===== config.mk =====
export PLATFORM = ihp-sg13g2
export DESIGN_NAME = tx_block_arbiter
export DESIGN_NICKNAME = d
export VERILOG_FILES = /design/src/rtl/tx_block_arbiter.sv
export SDC_FILE = /design/constraint.sdc
export NUM_CORES = 1
export LEC_CHECK = 0
export BUFFER_PORTS_ARGS = -buffer_cell sg13g2_buf_2
export CAP_MARGIN = 20
export CORE_MARGIN = 22
export CORE_UTILIZATION = 40
export CTS_BUF_LIST = sg13g2_buf_8
export CTS_CLUSTER_SIZE = 4
export DETAILED_ROUTE_END_ITERATION = 16
export HOLD_SLACK_MARGIN = 0.05
export PLACE_DENSITY = 0.74
export SETUP_SLACK_MARGIN = 0.2
export SYNTH_ARGS = -nofsm -noshare
export SYNTH_HDL_FRONTEND = slang
export SYNTH_SLANG_ARGS = --single-unit

===== constraint.sdc =====
create_clock -name clk -period 1.2 [get_ports clk]
set_input_delay 0.06 -clock clk [delete_from_list [all_inputs] [get_ports clk]]
set_output_delay 0.06 -clock clk [all_outputs]
set_load 0.005 [all_outputs]

===== src/rtl/tx_block_arbiter.sv =====
// Round-robin, frame-locked arbiter sharing one byte_unpacker between a control
// requester (0) and a cipher-data requester (1), with burst guard and stall watchdog.
module tx_block_arbiter #(
  parameter int unsigned MAX_BURST    = 16,
  parameter int unsigned STALL_CYCLES = 4096,
  parameter int unsigned CNT_W        = 16
) (
  input  logic             clk,
  input  logic             reset,
  input  logic [127:0]     req0_block,
  input  logic             req0_valid,
  input  logic             req0_last,
  output logic             req0_ready,
  input  logic [127:0]     req1_block,
  input  logic             req1_valid,
  input  logic             req1_last,
  output logic             req1_ready,
  output logic [127:0]     pb_block,
  output logic             pb_load_en,
  input  logic             pb_buffer_ready,
  output logic [1:0]       grant,
  output logic             burst_trunc,
  output logic             stall_err,
  output logic [CNT_W-1:0] blk_count
);

  localparam int unsigned BLK_W   = 128;
  localparam int unsigned BURST_W = $clog2(MAX_BURST + 1);
  localparam int unsigned WD_W    = $clog2(STALL_CYCLES + 1);

  typedef enum logic [1:0] {IDLE, XFER, HOLD} state_t;

  state_t             state_q, state_d;
  logic [1:0]         grant_q, grant_d;
  logic               rr_ptr_q, rr_ptr_d;
  logic [BLK_W-1:0]   pb_block_q, pb_block_d;
  logic               pb_load_en_q, pb_load_en_d;
  logic [BURST_W-1:0] burst_q, burst_d;
  logic               last_q, last_d;
  logic               burst_trunc_q, burst_trunc_d;
  logic               stall_err_q, stall_err_d;
  logic [CNT_W-1:0]   blk_count_q, blk_count_d;
  logic [WD_W-1:0]    wd_q, wd_d;

  logic               owner_valid;
  logic               owner_last;
  logic [BLK_W-1:0]   owner_block;
  logic               in_xfer;

  assign in_xfer     = (state_q == XFER);
  assign owner_valid = grant_q[1] ? req1_valid : (grant_q[0] & req0_valid);
  assign owner_last  = grant_q[1] ? req1_last  : req0_last;
  assign owner_block = grant_q[1] ? req1_block : req0_block;

  // Ready is combinational so the owner sees acceptance in the same cycle.
  assign req0_ready  = grant_q[0] & pb_buffer_ready & in_xfer;
  assign req1_ready  = grant_q[1] & pb_buffer_ready & in_xfer;

  assign pb_block    = pb_block_q;
  assign pb_load_en  = pb_load_en_q;
  assign grant       = grant_q;
  assign burst_trunc = burst_trunc_q;
  assign stall_err   = stall_err_q;
  assign blk_count   = blk_count_q;

  always_ff @(posedge clk) begin
    if (reset) begin
      state_q       <= IDLE;
      grant_q       <= 2'b00;
      rr_ptr_q      <= 1'b0;
      pb_block_q    <= '0;
      pb_load_en_q  <= 1'b0;
      burst_q       <= '0;
      last_q        <= 1'b0;
      burst_trunc_q <= 1'b0;
      stall_err_q   <= 1'b0;
      blk_count_q   <= '0;
      wd_q          <= '0;
    end else begin
      state_q       <= state_d;
      grant_q       <= grant_d;
      rr_ptr_q      <= rr_ptr_d;
      pb_block_q    <= pb_block_d;
      pb_load_en_q  <= pb_load_en_d;
      burst_q       <= burst_d;
      last_q        <= last_d;
      burst_trunc_q <= burst_trunc_d;
      stall_err_q   <= stall_err_d;
      blk_count_q   <= blk_count_d;
      wd_q          <= wd_d;
    end
  end

  always_comb begin
    state_d       = state_q;
    grant_d       = grant_q;
    rr_ptr_d      = rr_ptr_q;
    pb_block_d    = pb_block_q;
    pb_load_en_d  = 1'b0;
    burst_d       = burst_q;
    last_d        = last_q;
    burst_trunc_d = burst_trunc_q;
    stall_err_d   = stall_err_q;
    blk_count_d   = blk_count_q;
    wd_d          = '0;

    case (state_q)
      IDLE: begin
        // On a tie the requester that did not win last time is served.
        if (req0_valid && (!req1_valid || rr_ptr_q)) begin
          grant_d  = 2'b01;
          rr_ptr_d = 1'b0;
          state_d  = XFER;
        end else if (req1_valid) begin
          grant_d  = 2'b10;
          rr_ptr_d = 1'b1;
          state_d  = XFER;
        end
      end
      XFER: begin
        if (owner_valid && pb_buffer_ready) begin
          pb_block_d   = owner_block;
          pb_load_en_d = 1'b1;
          blk_count_d  = blk_count_q + CNT_W'(1);
          burst_d      = burst_q + BURST_W'(1);
          last_d       = owner_last;
          state_d      = HOLD;
        end
      end
      HOLD: begin
        // Unpacker ready lags load_en by a cycle, so it is not consulted here.
        if (last_q) begin
          grant_d = 2'b00;
          burst_d = '0;
          state_d = IDLE;
        end else if (burst_q == BURST_W'(MAX_BURST)) begin
          burst_trunc_d = 1'b1;
          grant_d       = 2'b00;
          burst_d       = '0;
          state_d       = IDLE;
        end else begin
          state_d = XFER;
        end
      end
      default: begin
        grant_d = 2'b00;
        burst_d = '0;
        state_d = IDLE;
      end
    endcase

    // Saturating count of consecutive stalled owner cycles.
    if (in_xfer && owner_valid && !pb_buffer_ready) begin
      wd_d = (wd_q == WD_W'(STALL_CYCLES)) ? wd_q : wd_q + WD_W'(1);
      if (wd_d == WD_W'(STALL_CYCLES)) stall_err_d = 1'b1;
    end
  end

endmodule

## After elaboration in Yosys (flattened, before gate mapping)

Index checks and enable logic that the tools add are counted.

- Bitwise gates (word level): 9
- Muxes and demuxes: 22
- Reductions and logical operators: 18
- $add $sub $neg: 3
- $mul: 0
- Equal/unequal tests: 8
- Divide/modulo/power cells: 0
- Magnitude comparators: 0
- Shift operators: 0

Operator list:

| operator | number |
|---|---|
| 128-bit two-way mux | 1 |
| 13-bit equality test, second input constant | 2 |
| 16-bit by 1-bit adder with 16-bit output, second input constant | 1 |
| 5-bit two-way mux | 3 |
| 5-bit case mux with 3 select lines | 1 |
| 2-bit two-way mux | 7 |
| 13-bit by 1-bit adder with 13-bit output, second input constant | 1 |
| 13-bit two-way mux | 1 |
| 2-bit case mux with 3 select lines | 2 |
| 3-bit AND reduction | 3 |
| 2-bit AND reduction | 4 |
| 1-bit two-way mux | 7 |
| 3-bit != test, second input constant | 2 |
| 5-bit by 1-bit adder with 5-bit output, second input constant | 1 |
| 1-bit AND | 5 |
| 5-bit equality test, second input constant | 1 |
| 1-bit logical AND | 4 |
| 1-bit NOT | 4 |
| 2-bit OR reduction | 2 |
| 2-bit by 1-bit equality test with 1-bit output, second input constant | 1 |
| 2-bit equality test, second input constant | 1 |
| 1-bit zero test | 2 |
| 2-bit zero test | 1 |
| 2-bit by 1-bit != test with 1-bit output, second input constant | 1 |
| other kinds (2) | 2 |

- Logic and storage cells: 71
- Memories: 0
- Bits in latches: 0
- Input port bits: 263
- Bits in registers: 171
- RAM bits: 0
- Output and inout port bits: 151
- ROM bits: 0

## Logic depth before layout (Yosys ltp)

Gate-level depths: netlist (run 1).

- Word-level depth: 6
- Depth in mapped cells: 9

## Worst setup path after synthesis (run 1)

No wires, ideal clock.

- Kind: reg2reg
- Start point: register blk_count_q[1] (netlist: blk_count[1])
- End point: register blk_count_q[13] (netlist: blk_count[13])
- Setup slack: 0.112 ns
- Setup time: 0.126 ns
- Data required time: 1.074 ns
- Arrival: 0.961 ns
- Cell stages (with the launch flop): 7
- Cells stage by stage: dfrbpq_1 and4_1 and2_1 buf_2 nand4_1 or3_1 a21oi_1

- Word-level cells in the longest chain between the ends: 1

RTL lines:

| item | RTL line | source |
|---|---|---|
| from (decl) | 42 | `logic [CNT_W-1:0] blk_count_q, blk_count_d;` |
| from (signal assigned) | 89 | `blk_count_q <= blk_count_d;` |
| 16-bit by 1-bit adder with 16-bit output | 124 | `blk_count_d = blk_count_q + CNT_W'(1);` |

No other way between the ends.
A chain may end at the register's enable or synchronous reset.

## Worst setup path after layout (run 1)

- Start point: register grant_q[1] (netlist: grant[1])
- End point: register pb_block_q[53] (netlist: pb_block[53])

- Word-level cells in the longest chain between the ends: 3

RTL lines:

| item | RTL line | source |
|---|---|---|
| from (decl) | 34 | `logic [1:0] grant_q, grant_d;` |
| from (signal assigned) | 81 | `grant_q <= grant_d;` |
| 1-bit two-way mux | 51 | `assign owner_valid = grant_q[1] ? req1_valid : (grant_q[0] & req0_valid);` |
| 1-bit logical AND | 121 | `if (owner_valid && pb_buffer_ready) begin` |
| 2-bit AND reduction (no source line) | -- |  |
| to (signal assigned) | 83 | `pb_block_q <= pb_block_d;` |
| to (decl) | 36 | `logic [BLK_W-1:0] pb_block_q, pb_block_d;` |

Several ways; a longest one is shown, not always the timed one.

==> key figures, run 1 <==
Die
  • DIE AREA: 0.0608 mm²
  • Top Ports: 414
  • Tapcells: 0
  • Number of core rows: 53
  • Starting Density: 0.405
  • CORE AREA: 0.0405 mm²
  • Die Height: 247 µm
  • Die X-Extent: 247 µm

Routing
  • Final ANT Viol Nets: 0
  • Drt via density: 5.48
  • Initial DRT Pass Iterations: 5
  • Via Count: 10,100
  • Routed wire per std cell: 31.5 µm
  • Residual DRC count: 0
  • Number of DRC markers in iteration 0: 734
  • Final wirelength: 58.2 mm

Setup path
  • FF-to-FF End: pb_block[53]$_SDFFE_PP0P_
  • FF-to-FF Start: grant[1]$_SDFFE_PP0P_
  • Critical path required time: 1350 ps
  • Crit end category: flip-flop
  • Startpoint types: flip-flop
  • Setup slack, reg-to-reg: -70 ps
  • Worst-path fanout max: 8
  • Worst r2r path cells: 9
  • Arr. time, crit path: 1430 ps
  • Critical path class: flip-flop to flip-flop

STA
  • Final hold vios: 0
  • Max-fanout violation count: 1
  • Fin Setup TNS: -1880 ps
  • Final Skew: 7.42 ps
  • Pins Over Slew Limit: 0
  • Final Critical Period: 1270 ps
  • Setup violations, final: 83
  • Worst Hold Slack: 69.5 ps
  • Fmax: 784 MHz
  • Worst slew pin tran: 256 ps
  • RSZ-0062 raised after global routing: true
  • Worst slew margin: 0.898
  • Worst setup margin: -74.9 ps
  • Final worst path period share: 1.06

Cells and area
  • Nets@finish: 2,099
  • Area occupied by multi-input gates: 0.00864 mm²
  • Register area: 0.00840 mm²
  • Area delta synth->final: 81.4%
  • Antenna cells: 0
  • Layout filler cell count: 1,532
  • Share of post-route cells with drive strength above 1: 0.507

Yosys
  • Synth top area cells: dfrbpq_1 51%, mux2_1 14%, nor2_1 13%
  • Most common cell in the netlist: nor2_1
  • Post-synth top cells: 300 x nor2_1, 171 x dfrbpq_1, 132 x nor3_1
  • Main flop type after synthesis: dfrbpq_1
  • Syn avg cell area: 17.4 µm²
  • Syn Inst Count: 941
  • Synth unique cells: 30
  • Ys Warns: 1
  • Synth Cell Area: 0.0164 mm²
  • Register area share after synthesis: 0.511
  • Synth area leader: dfrbpq_1
  • FF+latch count, synth: 171
  • Synth top area share: 0.511

Place
  • Final RePlAce weighted congestion: 0.632
  • Dpl hpwl: 36.4 mm
  • Port-buffer cells: 413
  • Place WS: -137 ps

Global route
  • Vias in the first global route: 10,200
  • First-pass GRT wire length: 81.5 mm
  • Largest net degree at the start of global routing: 17
  • Total GRT Usage: 0.118
  • Global route overflow: 0
  • Initial antenna violation count: 0

Clocking
  • Root Buffer: buf_8
  • CTS clk-pin slew, worst paths: 30 ps
  • Htree depth: 5
  • CTS Buf Count: 49
  • Max Buffers Root-to-Sink: 3
  • Clock Sinks: 171
  • TritonCTS clock tree: done
  • Clock insertion delay at the later pin of the skew report: 300 ps

Worst hold path
  • Hold WC Path Type: input pin to flip-flop
  • WHS Path Cells: 4
  • HP Start: req1_block[28]
  • Endpoint, Worst Hold: pb_block[28]$_SDFFE_PP0P_

Power and ir drop
  • Leakage power: 1020 nW
  • Pwr per Cell Area: 499 mW/mm²
  • VDD IR max: 14.0 mV

Outcome
  • Failing checks: max-fanout violations, negative setup slack
  • Status: finished with violations

Flow run
  • Maxcap violations: 0
-- sequential cells by signal (all words and copies together) (netlist names), 2 cells and up --
| signal | cells |
|---|---|
| blk_count | 16 |
| burst_q | 5 |
| grant | 2 |
| pb_block | 128 |
| state_q | 2 |
| wd_q | 13 |
-- metrics by stage --
stage	instances	instance area (µm²)	total power [mW]	util
after floorplan	1111	18500	8.77	-
after global placement	1581	22300	9.31	0.550
after detailed placement	1582	22300	9.33	0.551
after CTS	1831	28900	14.7	0.713
after global routing	1846	29700	15.3	0.735
final	1846	29700	14.9	0.735
-- worst max-delay path by stage --
stage,startpoint,to,slack [ps],cells past startpoint
6_report,grant[1]$_SDFFE_PP0P_,pb_block[53]$_SDFFE_PP0P_,-70,9
5_1_grt,grant[1]$_SDFFE_PP0P_,blk_count[12]$_SDFFE_PP0P_,-160,8
4_1_cts,grant[1]$_SDFFE_PP0P_,blk_count[13]$_SDFFE_PP0P_,40,7
3_5_place_dp,grant[1]$_SDFFE_PP0P_,pb_block[95]$_SDFFE_PP0P_,-140,8
3_3_place_gp,grant[1]$_SDFFE_PP0P_,pb_block[53]$_SDFFE_PP0P_,30,7
2_1_floorplan,blk_count[0]$_SDFFE_PP0P_,blk_count[13]$_SDFFE_PP0P_,120,6
-- report_power, final --
part	internal, mW	total, mW	switching (mW)
Clock	3.02	4.79	1.77
Sequential	7.91	7.98	0.0673
Combinational	1.25	2.09	0.838
Total	12.2	14.9	2.68
-- area by class of cell --
| cell class | instances | share of cell area |
|---|---|---|
| Clock buffer | 49 | 0.0389 |
| Multi-Input combinational cell | 682 | 0.290 |
| Tie cell | 171 | 0.0417 |
| Clock inverter | 12 | 0.00220 |
| Sequential cell | 171 | 0.282 |
| Inverter | 7 | 0.00128 |
| Timing Repair Buffer | 754 | 0.343 |
-- kinds of logic after synthesis --
group           share of synthesized area
xor+xnor                           0.0239
flops                               0.511
compound gates                     0.0146
mux                                 0.144
simple gates                        0.249
buf+inv                            0.0576
other cells                      0.000442
-- layout by cell type (no fill, tap or decap), types with 4 or more instances in the layout --
cell type      synthesis  routed
nor2_1               300      66
dlygate4sd3_1          0     145
nor2_2                 1     235
nand3_1                5       5
buf_8                 15      91
mux2_1               130     130
nor2b_1                5       4
buf_16                 0      49
xnor2_1                8       8
and2_1                 9       9
o21ai_1                5       5
nand3b_1               5       5
tiehi                  1     171
nor3_2                 0      92
inv_1                  7      19
buf_1                 41      75
nand2_1               13       8
and4_1                 5       5
nor3_1               132      40
buf_2                 17     432
buf_4                  7      11
dfrbpq_2               0      14
a21oi_1               11      10
dfrbpq_1             171     157
xor2_1                19      19
nand2_2                0       5
nand4_1               15      15
-- repair_timing --
item	CTS	global route
setup endpoints to repair	167	171
hold buffers	138	7
setup buffers	50	8
pin swaps	171	27
endpoints found under the hold margin	75	7
resized for setup	350	90
-- critical path, cell delays in order, from the launching register on --
cell and delay, ps:
dfrbpq_2 190, nand3b_1 190, a21oi_2 130, buf_1 90, buf_2 70, buf_8 90, buf_16 90, buf_8 80
nor2_1 40, nor3_1 140
-- metal layers --
layer   wire length, µm  global-route usage  up-vias
Metal1                -                   -     4939
Metal2            32800               0.316     4848
Metal3            22300               0.164      320
Metal4             3030              0.0107        2
Metal5                6           0.0000565        -
No activity file was read; power rests on OpenSTA's default activity.
==> run 2, diff against run 1 <==
--- a/config.mk
+++ b/config.mk
@@ -5,7 +5,7 @@
 export SDC_FILE = /design/constraint.sdc
 export NUM_CORES = 1
 export LEC_CHECK = 0
-export BUFFER_PORTS_ARGS = -buffer_cell sg13g2_buf_2
+export BUFFER_PORTS_ARGS = -buffer_cell sg13g2_buf_4
 export CAP_MARGIN = 20
 export CORE_MARGIN = 22
 export CORE_UTILIZATION = 40
==> key figures, run 2 (same netlist as run 1, synthesis figures left out) <==
Die
  • Starting Density: 0.405 (unchanged)
  • Die Height: 247 µm (unchanged)
  • Number of core rows: 53 (unchanged)
  • Die X-Extent: 247 µm (unchanged)
  • DIE AREA: 0.0608 mm² (unchanged)
  • Top Ports: 414 (unchanged)
  • Tapcells: 0 (unchanged)
  • CORE AREA: 0.0405 mm² (unchanged)

STA
  • Final worst path period share: 1.03 (-0.0331)
  • Worst Hold Slack: 69.1 ps (-0.354 ps)
  • Worst slew margin: 0.888 (-0.0100)
  • Final hold vios: 0 (unchanged)
  • Pins Over Slew Limit: 0 (unchanged)
  • Setup violations, final: 1 (-99%)
  • Worst slew pin tran: 281 ps (+25.2 ps)
  • Max-fanout violation count: 1 (unchanged)
  • Final Critical Period: 1240 ps (-39.8 ps)
  • RSZ-0062 raised after global routing: true
  • Fin Setup TNS: -35.1 ps (+1840 ps)
  • Fmax: 810 MHz (+3.2%)
  • Worst setup margin: -35.1 ps (+39.8 ps)
  • Final Skew: 11.3 ps (+3.87 ps)

Clocking
  • CTS Buf Count: 49 (unchanged)
  • TritonCTS clock tree: done
  • Htree depth: 5 (unchanged)
  • Max Buffers Root-to-Sink: 3 (unchanged)
  • Root Buffer: buf_8
  • Clock insertion delay at the later pin of the skew report: 310 ps (about the same)
  • Clock Sinks: 171 (unchanged)
  • CTS clk-pin slew, worst paths: 30 ps (about the same)

Setup path
  • Startpoint types: flip-flop
  • Crit. Startpoint: state_q[1]$_SDFFE_PP0P_
  • Arr. time, crit path: 1420 ps (about the same)
  • Critical path required time: 1380 ps (+30 ps)
  • Worst-path fanout max: 6 (-2)
  • Crit end category: flip-flop
  • Critical path class: flip-flop to flip-flop
  • FF-to-FF Start: state_q[1]$_SDFFE_PP0P_

Cells and area
  • Most frequent cells in the layout: 420 x buf_4, 233 x nor2_2, 171 x tiehi, 171 x dlygate4sd3_1, 157 x dfrbpq_1
  • Finished Core Util: 0.808 (+0.0728)
  • Area delta synth->final: 99.3%
  • Share of post-route cells with drive strength above 1: 0.515 (+0.00823)
  • Max reg flops: 128 (unchanged)
  • Nets@finish: 2,120 (+1.0%)
  • Commonest non-fill, non-tap cell in the layout: buf_4
  • Non-filler instance count after layout: 1,867 (+1.1%)
  • Antenna cells: 0 (unchanged)

Power and ir drop
  • Internal power: 12.5 mW (+2.3%)
  • Sw Pwr: 2.72 mW (+1.7%)
  • Power, Total: 15.2 mW (+2.2%)
  • Switching share of total power: 0.179 (-0.000898)
  • Leakage power: 924 nW (-9.2%)
  • Clock power share: 0.316 (-0.007)
  • Pwr per Cell Area: 464 mW/mm² (-7.0%)
  • VDD IR max: 15.6 mV (+12%)
  • Logic gate share of total power: 0.158 (+0.018)
  • Power share of the sequential group: 0.526 (-0.011)

Global route
  • First-pass GRT wire length: 79.5 mm (-2.5%)
  • Total GRT Usage: 0.116 (-0.00269)
  • Largest net degree at the start of global routing: 17 (unchanged)
  • Vias in the first global route: 10,200 (+0.069%)
  • Global route overflow: 0 (unchanged)
  • Initial antenna violation count: 0 (unchanged)

Routing
  • Top sig layer: Metal4
  • Final ANT Viol Nets: 0 (unchanged)
  • Number of DRC markers in iteration 0: 726 (-1.1%)
  • Final wirelength: 59.7 mm (+2.6%)
  • Initial DRT Pass Iterations: 5 (unchanged)
  • Drt via density: 5.40 (-1.4%)
  • Routed wire per std cell: 32.0 µm (+1.4%)
  • Residual DRC count: 0 (unchanged)
  • Wl on Metal2: 34.0 mm (+3.6%)
  • DR WL Metal4: 2.50 mm (-18%)
  • Via Count: 10,100 (-0.33%)
  • DR WL Metal3: 23.2 mm (+3.8%)

Place
  • Final RePlAce weighted congestion: 0.623 (-1.5%)
  • Dpl hpwl: 38.0 mm (+4.6%)
  • Cells after DPL: 1,577 (-0.32%)
  • Port-buffer cells: 413 (unchanged)

Outcome
  • Status: finished with violations
  • Failing checks: max-fanout violations, negative setup slack

Flow run
  • Maxcap violations: 0 (unchanged)

Worst hold path
  • HP Start: req1_block[48]
  • Hold WC Path Type: input pin to flip-flop
run 2: cell count changes in the layout (fill, tap and decap cells not counted), sizes merged:
| cell | change |
|---|---|
| dlygate4sd3 | +26 |
| buf | -5 |
run 2: cell type report:
| type | count | area, µm² |
|---|---|---|
| Tie cell | 171 | 1240 |
| Clock inverter | 12 | 65.3 |
| Timing Repair Buffer | 775 | 13000 |
| Inverter | 7 | 39.9 |
| Sequential cell | 171 | 8400 |
| Clock buffer | 49 | 1160 |
| Fill cell | 1296 | 7790 |
| Multi-Input combinational cell | 682 | 8810 |
run 2: repair_timing:
action / in CTS / in global routing
endpoints found under the setup margin: 167 / 169
gates resized for setup: 259 / 228
hold buffers: 164 / 7
gates cloned: 0 / 0
setup buffers: 23 / 35
hold endpoints to repair: 88 / 4
pin swaps: 81 / 142
run 2: path summary, 6_finish.rpt:
kind | end | slack [ps] | cells past startpoint
worst max-delay path | blk_count[7]$_SDFFE_PP0P_ | -40 | 8
worst min-delay path | pb_block[48]$_SDFFE_PP0P_ | 70 | 4
worst max register to register | blk_count[7]$_SDFFE_PP0P_ | -40 | 8
worst min register to register | burst_trunc$_SDFFE_PP0P_ | 300 | 2
run 2: critical path: stages, from the launching register on:
cell and delay (ps):
dfrbpq_2 180, nand3b_1 160, a21oi_2 100, buf_8 110, buf_16 80, buf_8 70, nand4_1 170, xor2_1 160
nor2_1 70
run 2: routing by layer:
layer,track usage,vias to the layer above
Metal3,0.169,297
Metal4,0.00642,0
Metal1,-,4982
Metal5,0,-
Metal2,0.302,4797
run 2: power groups by stage:
stage	logic (mW)	registers [mW]	clock network [mW]
6_report	2.40	7.98	4.80
5_1_grt	2.53	7.98	5.11
4_1_cts	2.07	7.97	4.83
3_5_place_dp	1.54	8.04	0
3_3_place_gp	1.52	8.03	0
2_1_floorplan	0.746	8.03	0
run 2: stage by stage:
step,setup slack [ps],instance area (µm²)
after floorplan,122,18500
after global placement,4.10,24500
after detailed placement,-42.2,24500
after CTS,45.6,30300
after global routing,-89.0,32700
final,-35.1,32700
==> run 3, diff against run 2 <==
--- a/config.mk
+++ b/config.mk
@@ -5,15 +5,16 @@
 export SDC_FILE = /design/constraint.sdc
 export NUM_CORES = 1
 export LEC_CHECK = 0
+export ABC_AREA = 1
 export BUFFER_PORTS_ARGS = -buffer_cell sg13g2_buf_4
 export CAP_MARGIN = 20
 export CORE_MARGIN = 22
-export CORE_UTILIZATION = 40
+export CORE_UTILIZATION = 50
 export CTS_BUF_LIST = sg13g2_buf_8
 export CTS_CLUSTER_SIZE = 4
 export DETAILED_ROUTE_END_ITERATION = 16
 export HOLD_SLACK_MARGIN = 0.05
-export PLACE_DENSITY = 0.74
+export PLACE_DENSITY = 0.9
 export SETUP_SLACK_MARGIN = 0.2
 export SYNTH_ARGS = -nofsm -noshare
 export SYNTH_HDL_FRONTEND = slang
==> key figures, run 3 <==
Outcome
  • Status: stopped before the end
  • Stage reached: clock tree synthesis (4_1_cts)
  • Error: [ERROR DPL-0038] Utilization greater than 100%, impossible to legalize

Clocking
  • Hold-fix buffers, CTS: 239 (+46%)
  • Root Buffer: buf_8
  • Max Buffers Root-to-Sink: 3 (unchanged)
  • Clock Sinks: 171 (unchanged)
  • CTS Buf Count: 49 (unchanged)
  • Post-CTS Setup Bufs: 63 (+170%)
  • CTS resizes: 204 (-21%)
  • Htree depth: 5 (unchanged)

Yosys
  • Synth top area cells: dfrbpq_1 55%, a21oi_1 16%, nor2b_1 8.0%
  • Post-synth top cells: 270 x a21oi_1, 171 x dfrbpq_1, 135 x nor2b_1, 135 x o21ai_1, 74 x buf_1
  • Synth top area share: 0.546 (+0.0352)
  • FF+latch count, synth: 171 (unchanged)
  • Syn Inst Count: 966 (+2.7%)
  • Synth Cell Area: 0.0153 mm² (-6.4%)
  • Synth unique cells: 27 (-10%)
  • Main flop type after synthesis: dfrbpq_1
  • Register area share after synthesis: 0.546 (+0.0352)
  • Synth area leader: dfrbpq_1
  • Most common cell in the netlist: a21oi_1
  • Ys Warns: 1 (unchanged)
  • Syn avg cell area: 15.9 µm² (-8.9%)

Place
  • Port-buffer cells: 413 (unchanged)
  • Placed cell areas: 0.0238 mm² (-3.0%)
  • Place WS: -124 ps (-81.4 ps)
  • Final RePlAce weighted congestion: 0.660 (+6.0%)
  • Dpl hpwl: 40.7 mm (+6.9%)

Die
  • Die Height: 219 µm (-11%)
  • Starting Density: 0.505 (+0.0999)
  • Top Ports: 414 (unchanged)
  • Die X-Extent: 219 µm (-11%)
  • Number of core rows: 46 (-13%)
==> run 3: logic make-up after synthesis <==
| kind of cell | count (synthesis) | share of synthesized area |
|---|---|---|
| other | 1 | 0.000473 |
| XOR/XNOR | 8 | 0.00757 |
| flip-flops | 171 | 0.546 |
| AO/OA/AOI/OAI | 407 | 0.241 |
| AND/OR/NAND/NOR | 269 | 0.156 |
| buffers and inverters | 110 | 0.0488 |
==> run 3: stage by stage <==
stage | cells | setup TNS (ps) | hold WS, ps
after detailed placement | 1647 | -918 | 221
after global placement | 1645 | -57.5 | 221
after floorplan | 1136 | -400 | 193
==> run 4, diff against run 3 <==
--- a/config.mk
+++ b/config.mk
@@ -9,13 +9,9 @@
 export BUFFER_PORTS_ARGS = -buffer_cell sg13g2_buf_4
 export CAP_MARGIN = 20
 export CORE_MARGIN = 22
-export CORE_UTILIZATION = 50
-export CTS_BUF_LIST = sg13g2_buf_8
-export CTS_CLUSTER_SIZE = 4
+export CORE_UTILIZATION = 40
 export DETAILED_ROUTE_END_ITERATION = 16
-export HOLD_SLACK_MARGIN = 0.05
-export PLACE_DENSITY = 0.9
-export SETUP_SLACK_MARGIN = 0.2
+export PLACE_DENSITY_LB_ADDON = 0.15
 export SYNTH_ARGS = -nofsm -noshare
 export SYNTH_HDL_FRONTEND = slang
 export SYNTH_SLANG_ARGS = --single-unit
==> key figures, run 4 <==
Outcome
  • Status: finished with violations
  • Failing checks: max-fanout violations, negative setup slack

Place
  • Dpl hpwl: 38.6 mm (-5.2%)
  • Port-buffer cells: 413 (unchanged)
  • Placed cell areas: 0.0237 mm² (-0.21%)
  • Final RePlAce weighted congestion: 0.639 (-3.2%)

Cells and area
  • Area delta synth->final: 99.8%
  • Share of post-route cells with drive strength above 1: 0.310
  • Most frequent cells in the layout: 434 x buf_4, 261 x a21oi_1, 259 x dlygate4sd3_1, 171 x tiehi, 164 x dfrbpq_1
  • Max reg flops: 128
  • Antenna cells: 0
  • Final instance area: 0.0307 mm²
  • Layout filler cell count: 1,279
  • Finished Core Util: 0.814
  • Commonest non-fill, non-tap cell in the layout: buf_4
  • Nets@finish: 2,259

Power and ir drop
  • Leakage power: 827 nW
  • Power, Total: 16.4 mW
  • VDD IR max: 25.3 mV
  • Pwr per Cell Area: 535 mW/mm²

Die
  • Die Height: 240 µm (+9.4%)
  • Starting Density: 0.407 (-0.0977)
  • Number of core rows: 51 (+11%)
  • Tapcells: 0
  • CORE AREA: 0.0377 mm²
  • Top Ports: 414 (unchanged)
  • DIE AREA: 0.0575 mm²
  • Die X-Extent: 240 µm (+9.4%)

Yosys
  • Synth area leader: dfrbpq_1
  • Main flop type after synthesis: dfrbpq_1
  • Most common cell in the netlist: a21oi_1
  • Post-synth top cells: 270 x a21oi_1, 171 x dfrbpq_1, 135 x nor2b_1, 135 x o21ai_1, 74 x buf_1
  • Register area share after synthesis: 0.546 (unchanged)
  • Synth top area share: 0.546 (unchanged)
  • Ys Warns: 1 (unchanged)
  • Synth top area cells: dfrbpq_1 55%, a21oi_1 16%, nor2b_1 8.0%
  • Synth Cell Area: 0.0153 mm² (unchanged)
  • Synth unique cells: 27 (unchanged)
  • Syn avg cell area: 15.9 µm² (unchanged)
  • Syn Inst Count: 966 (unchanged)
  • FF+latch count, synth: 171 (unchanged)

STA
  • Pins Over Slew Limit: 0
  • Fmax: 744 MHz
  • Worst slew pin tran: 215 ps
  • Setup violations, final: 13
  • Worst slew margin: 0.914
  • Max-fanout violation count: 1
  • Worst Hold Slack: 5.94 ps
  • RSZ-0062 raised after global routing: true
  • Final worst path period share: 1.12
  • Fin Setup TNS: -821 ps
  • Final hold vios: 0
  • Final Critical Period: 1340 ps
  • Final Skew: 12.0 ps
  • Worst setup margin: -145 ps

Setup path
  • Worst-path fanout max: 4
  • Critical path required time: 1450 ps
  • Crit end category: flip-flop
  • Arr. time, crit path: 1600 ps
  • FF-to-FF Start: state_q[1]$_SDFFE_PP0P_
  • FF-to-FF End: blk_count[15]$_SDFFE_PP0P_
  • CP top delay family: simple AND/OR/NAND/NOR gates
  • Critical path class: flip-flop to flip-flop
  • Startpoint types: flip-flop
  • Setup slack, reg-to-reg: -140 ps
  • Max stage delay on crit path: 200 ps
  • Cell Chain, Critical Path: inv_2, nand2_2, nor2_2, nand2_2, nor3_2, nand4_1, nor3_2, nand3_1, inv_2, nor2_2, nor2_1
  • WP buf/inv: 2
  • Critical path's slowest cell: nand4_1
  • Worst r2r path cells: 11

Clocking
  • Max Buffers Root-to-Sink: 3 (unchanged)
  • TritonCTS clock tree: done
  • Htree depth: 5 (unchanged)
  • Clock Sinks: 171 (unchanged)
  • CTS clk-pin slew, worst paths: 30 ps
  • CTS Buf Count: 49 (unchanged)
  • Root Buffer: buf_8
  • Clock insertion delay at the later pin of the skew report: 370 ps

Routing
  • Routed wire per std cell: 30.7 µm
  • Drt via density: 5.61
  • Number of DRC markers in iteration 0: 854
  • Final ANT Viol Nets: 0
  • Initial DRT Pass Iterations: 6
  • Final wirelength: 61.6 mm
  • Residual DRC count: 0
  • Via Count: 11,300

Global route
  • Total GRT Usage: 0.133
  • Initial antenna violation count: 0
  • Largest net degree at the start of global routing: 17
  • Vias in the first global route: 11,200
  • First-pass GRT wire length: 86.0 mm
  • Global route overflow: 0

Worst hold path
  • HP Start: req0_block[7]
  • Hold WC Path Type: input pin to flip-flop
  • WHS Path Cells: 4
  • Endpoint, Worst Hold: pb_block[7]$_SDFFE_PP0P_

Flow run
  • Maxcap violations: 0
run 4: cell counts after synthesis:
Identical to the previous run, type by type.
run 4: worst max path at each step:
stage                                    from                          to  slack [ps]  depth (start not counted)
finish                state_q[1]$_SDFFE_PP0P_  blk_count[15]$_SDFFE_PP0P_        -140                         11
global route          state_q[1]$_SDFFE_PP0P_  blk_count[15]$_SDFFE_PP0P_        -280                         11
CTS                        wd_q[0]$_SDFF_PP0_      stall_err$_SDFFE_PP0P_        -100                         10
detailed placement    state_q[1]$_SDFFE_PP0P_   pb_block[16]$_SDFFE_PP0P_        -140                         12
global placement    blk_count[1]$_SDFFE_PP0P_  blk_count[15]$_SDFFE_PP0P_         -50                         10
floorplan                  wd_q[2]$_SDFF_PP0_      stall_err$_SDFFE_PP0P_        -130                          8
run 4: kinds of logic (layout without fill, tap and decap cells):
logic type	count (synthesis)	in the layout	share of synthesized area
xor+xnor	8	8	0.00757
compound gates	407	407	0.241
other cells	1	171	0.000473
simple gates	269	269	0.156
buf+inv	110	980	0.0488
flops	171	171	0.546
run 4: worst reg2reg max path, delay by kind of cell (launching register included):
family | cells | stage delay, ps
AND/OR/NAND/NOR | 9 | 950
flip-flops | 1 | 190
buffers and inverters | 2 | 90
run 4: timing repair:
action / CTS / global route
resized for setup: 59 / 102
hold buffers: 259 / 0
hold endpoints to repair: 142 / 0
endpoints found under the setup margin: 55 / 149
setup buffers: 38 / 26
pin swaps: 13 / 25
run 4: cell type report:
cell class | instances | area, µm² | share of cell area
Tie cell | 171 | 1240 | 0.0405
Timing Repair Buffer | 885 | 12800 | 0.419
Inverter | 34 | 214 | 0.00698
Clock buffer | 50 | 1510 | 0.0493
Sequential cell | 171 | 8390 | 0.274
Multi-Input combinational cell | 684 | 6400 | 0.209
Clock inverter | 11 | 59.9 | 0.00195
run 4: routing by layer:
metal   share of wire  track usage  wire, µm  vias up
Metal4          0.078       0.0226      4810        4
Metal3           0.41        0.195     25200      525
Metal5         0.0011            0        70        -
Metal1              -            -         -     5381
Metal2           0.51        0.333     31500     5343
run 4: power breakdown:
part	switching, mW	internal (mW)
clock	1.92	3.99
sequential	0.0676	7.94
combinational	1.03	1.46
total	3.02	13.4
run 4: metrics by stage:
stage               worst slack [ps]  instances
finish                          -145       2006
global route                    -280       2006
CTS                            -98.5       1986
detailed placement              -144       1652
global placement               -47.3       1650
floorplan                       -132       1136
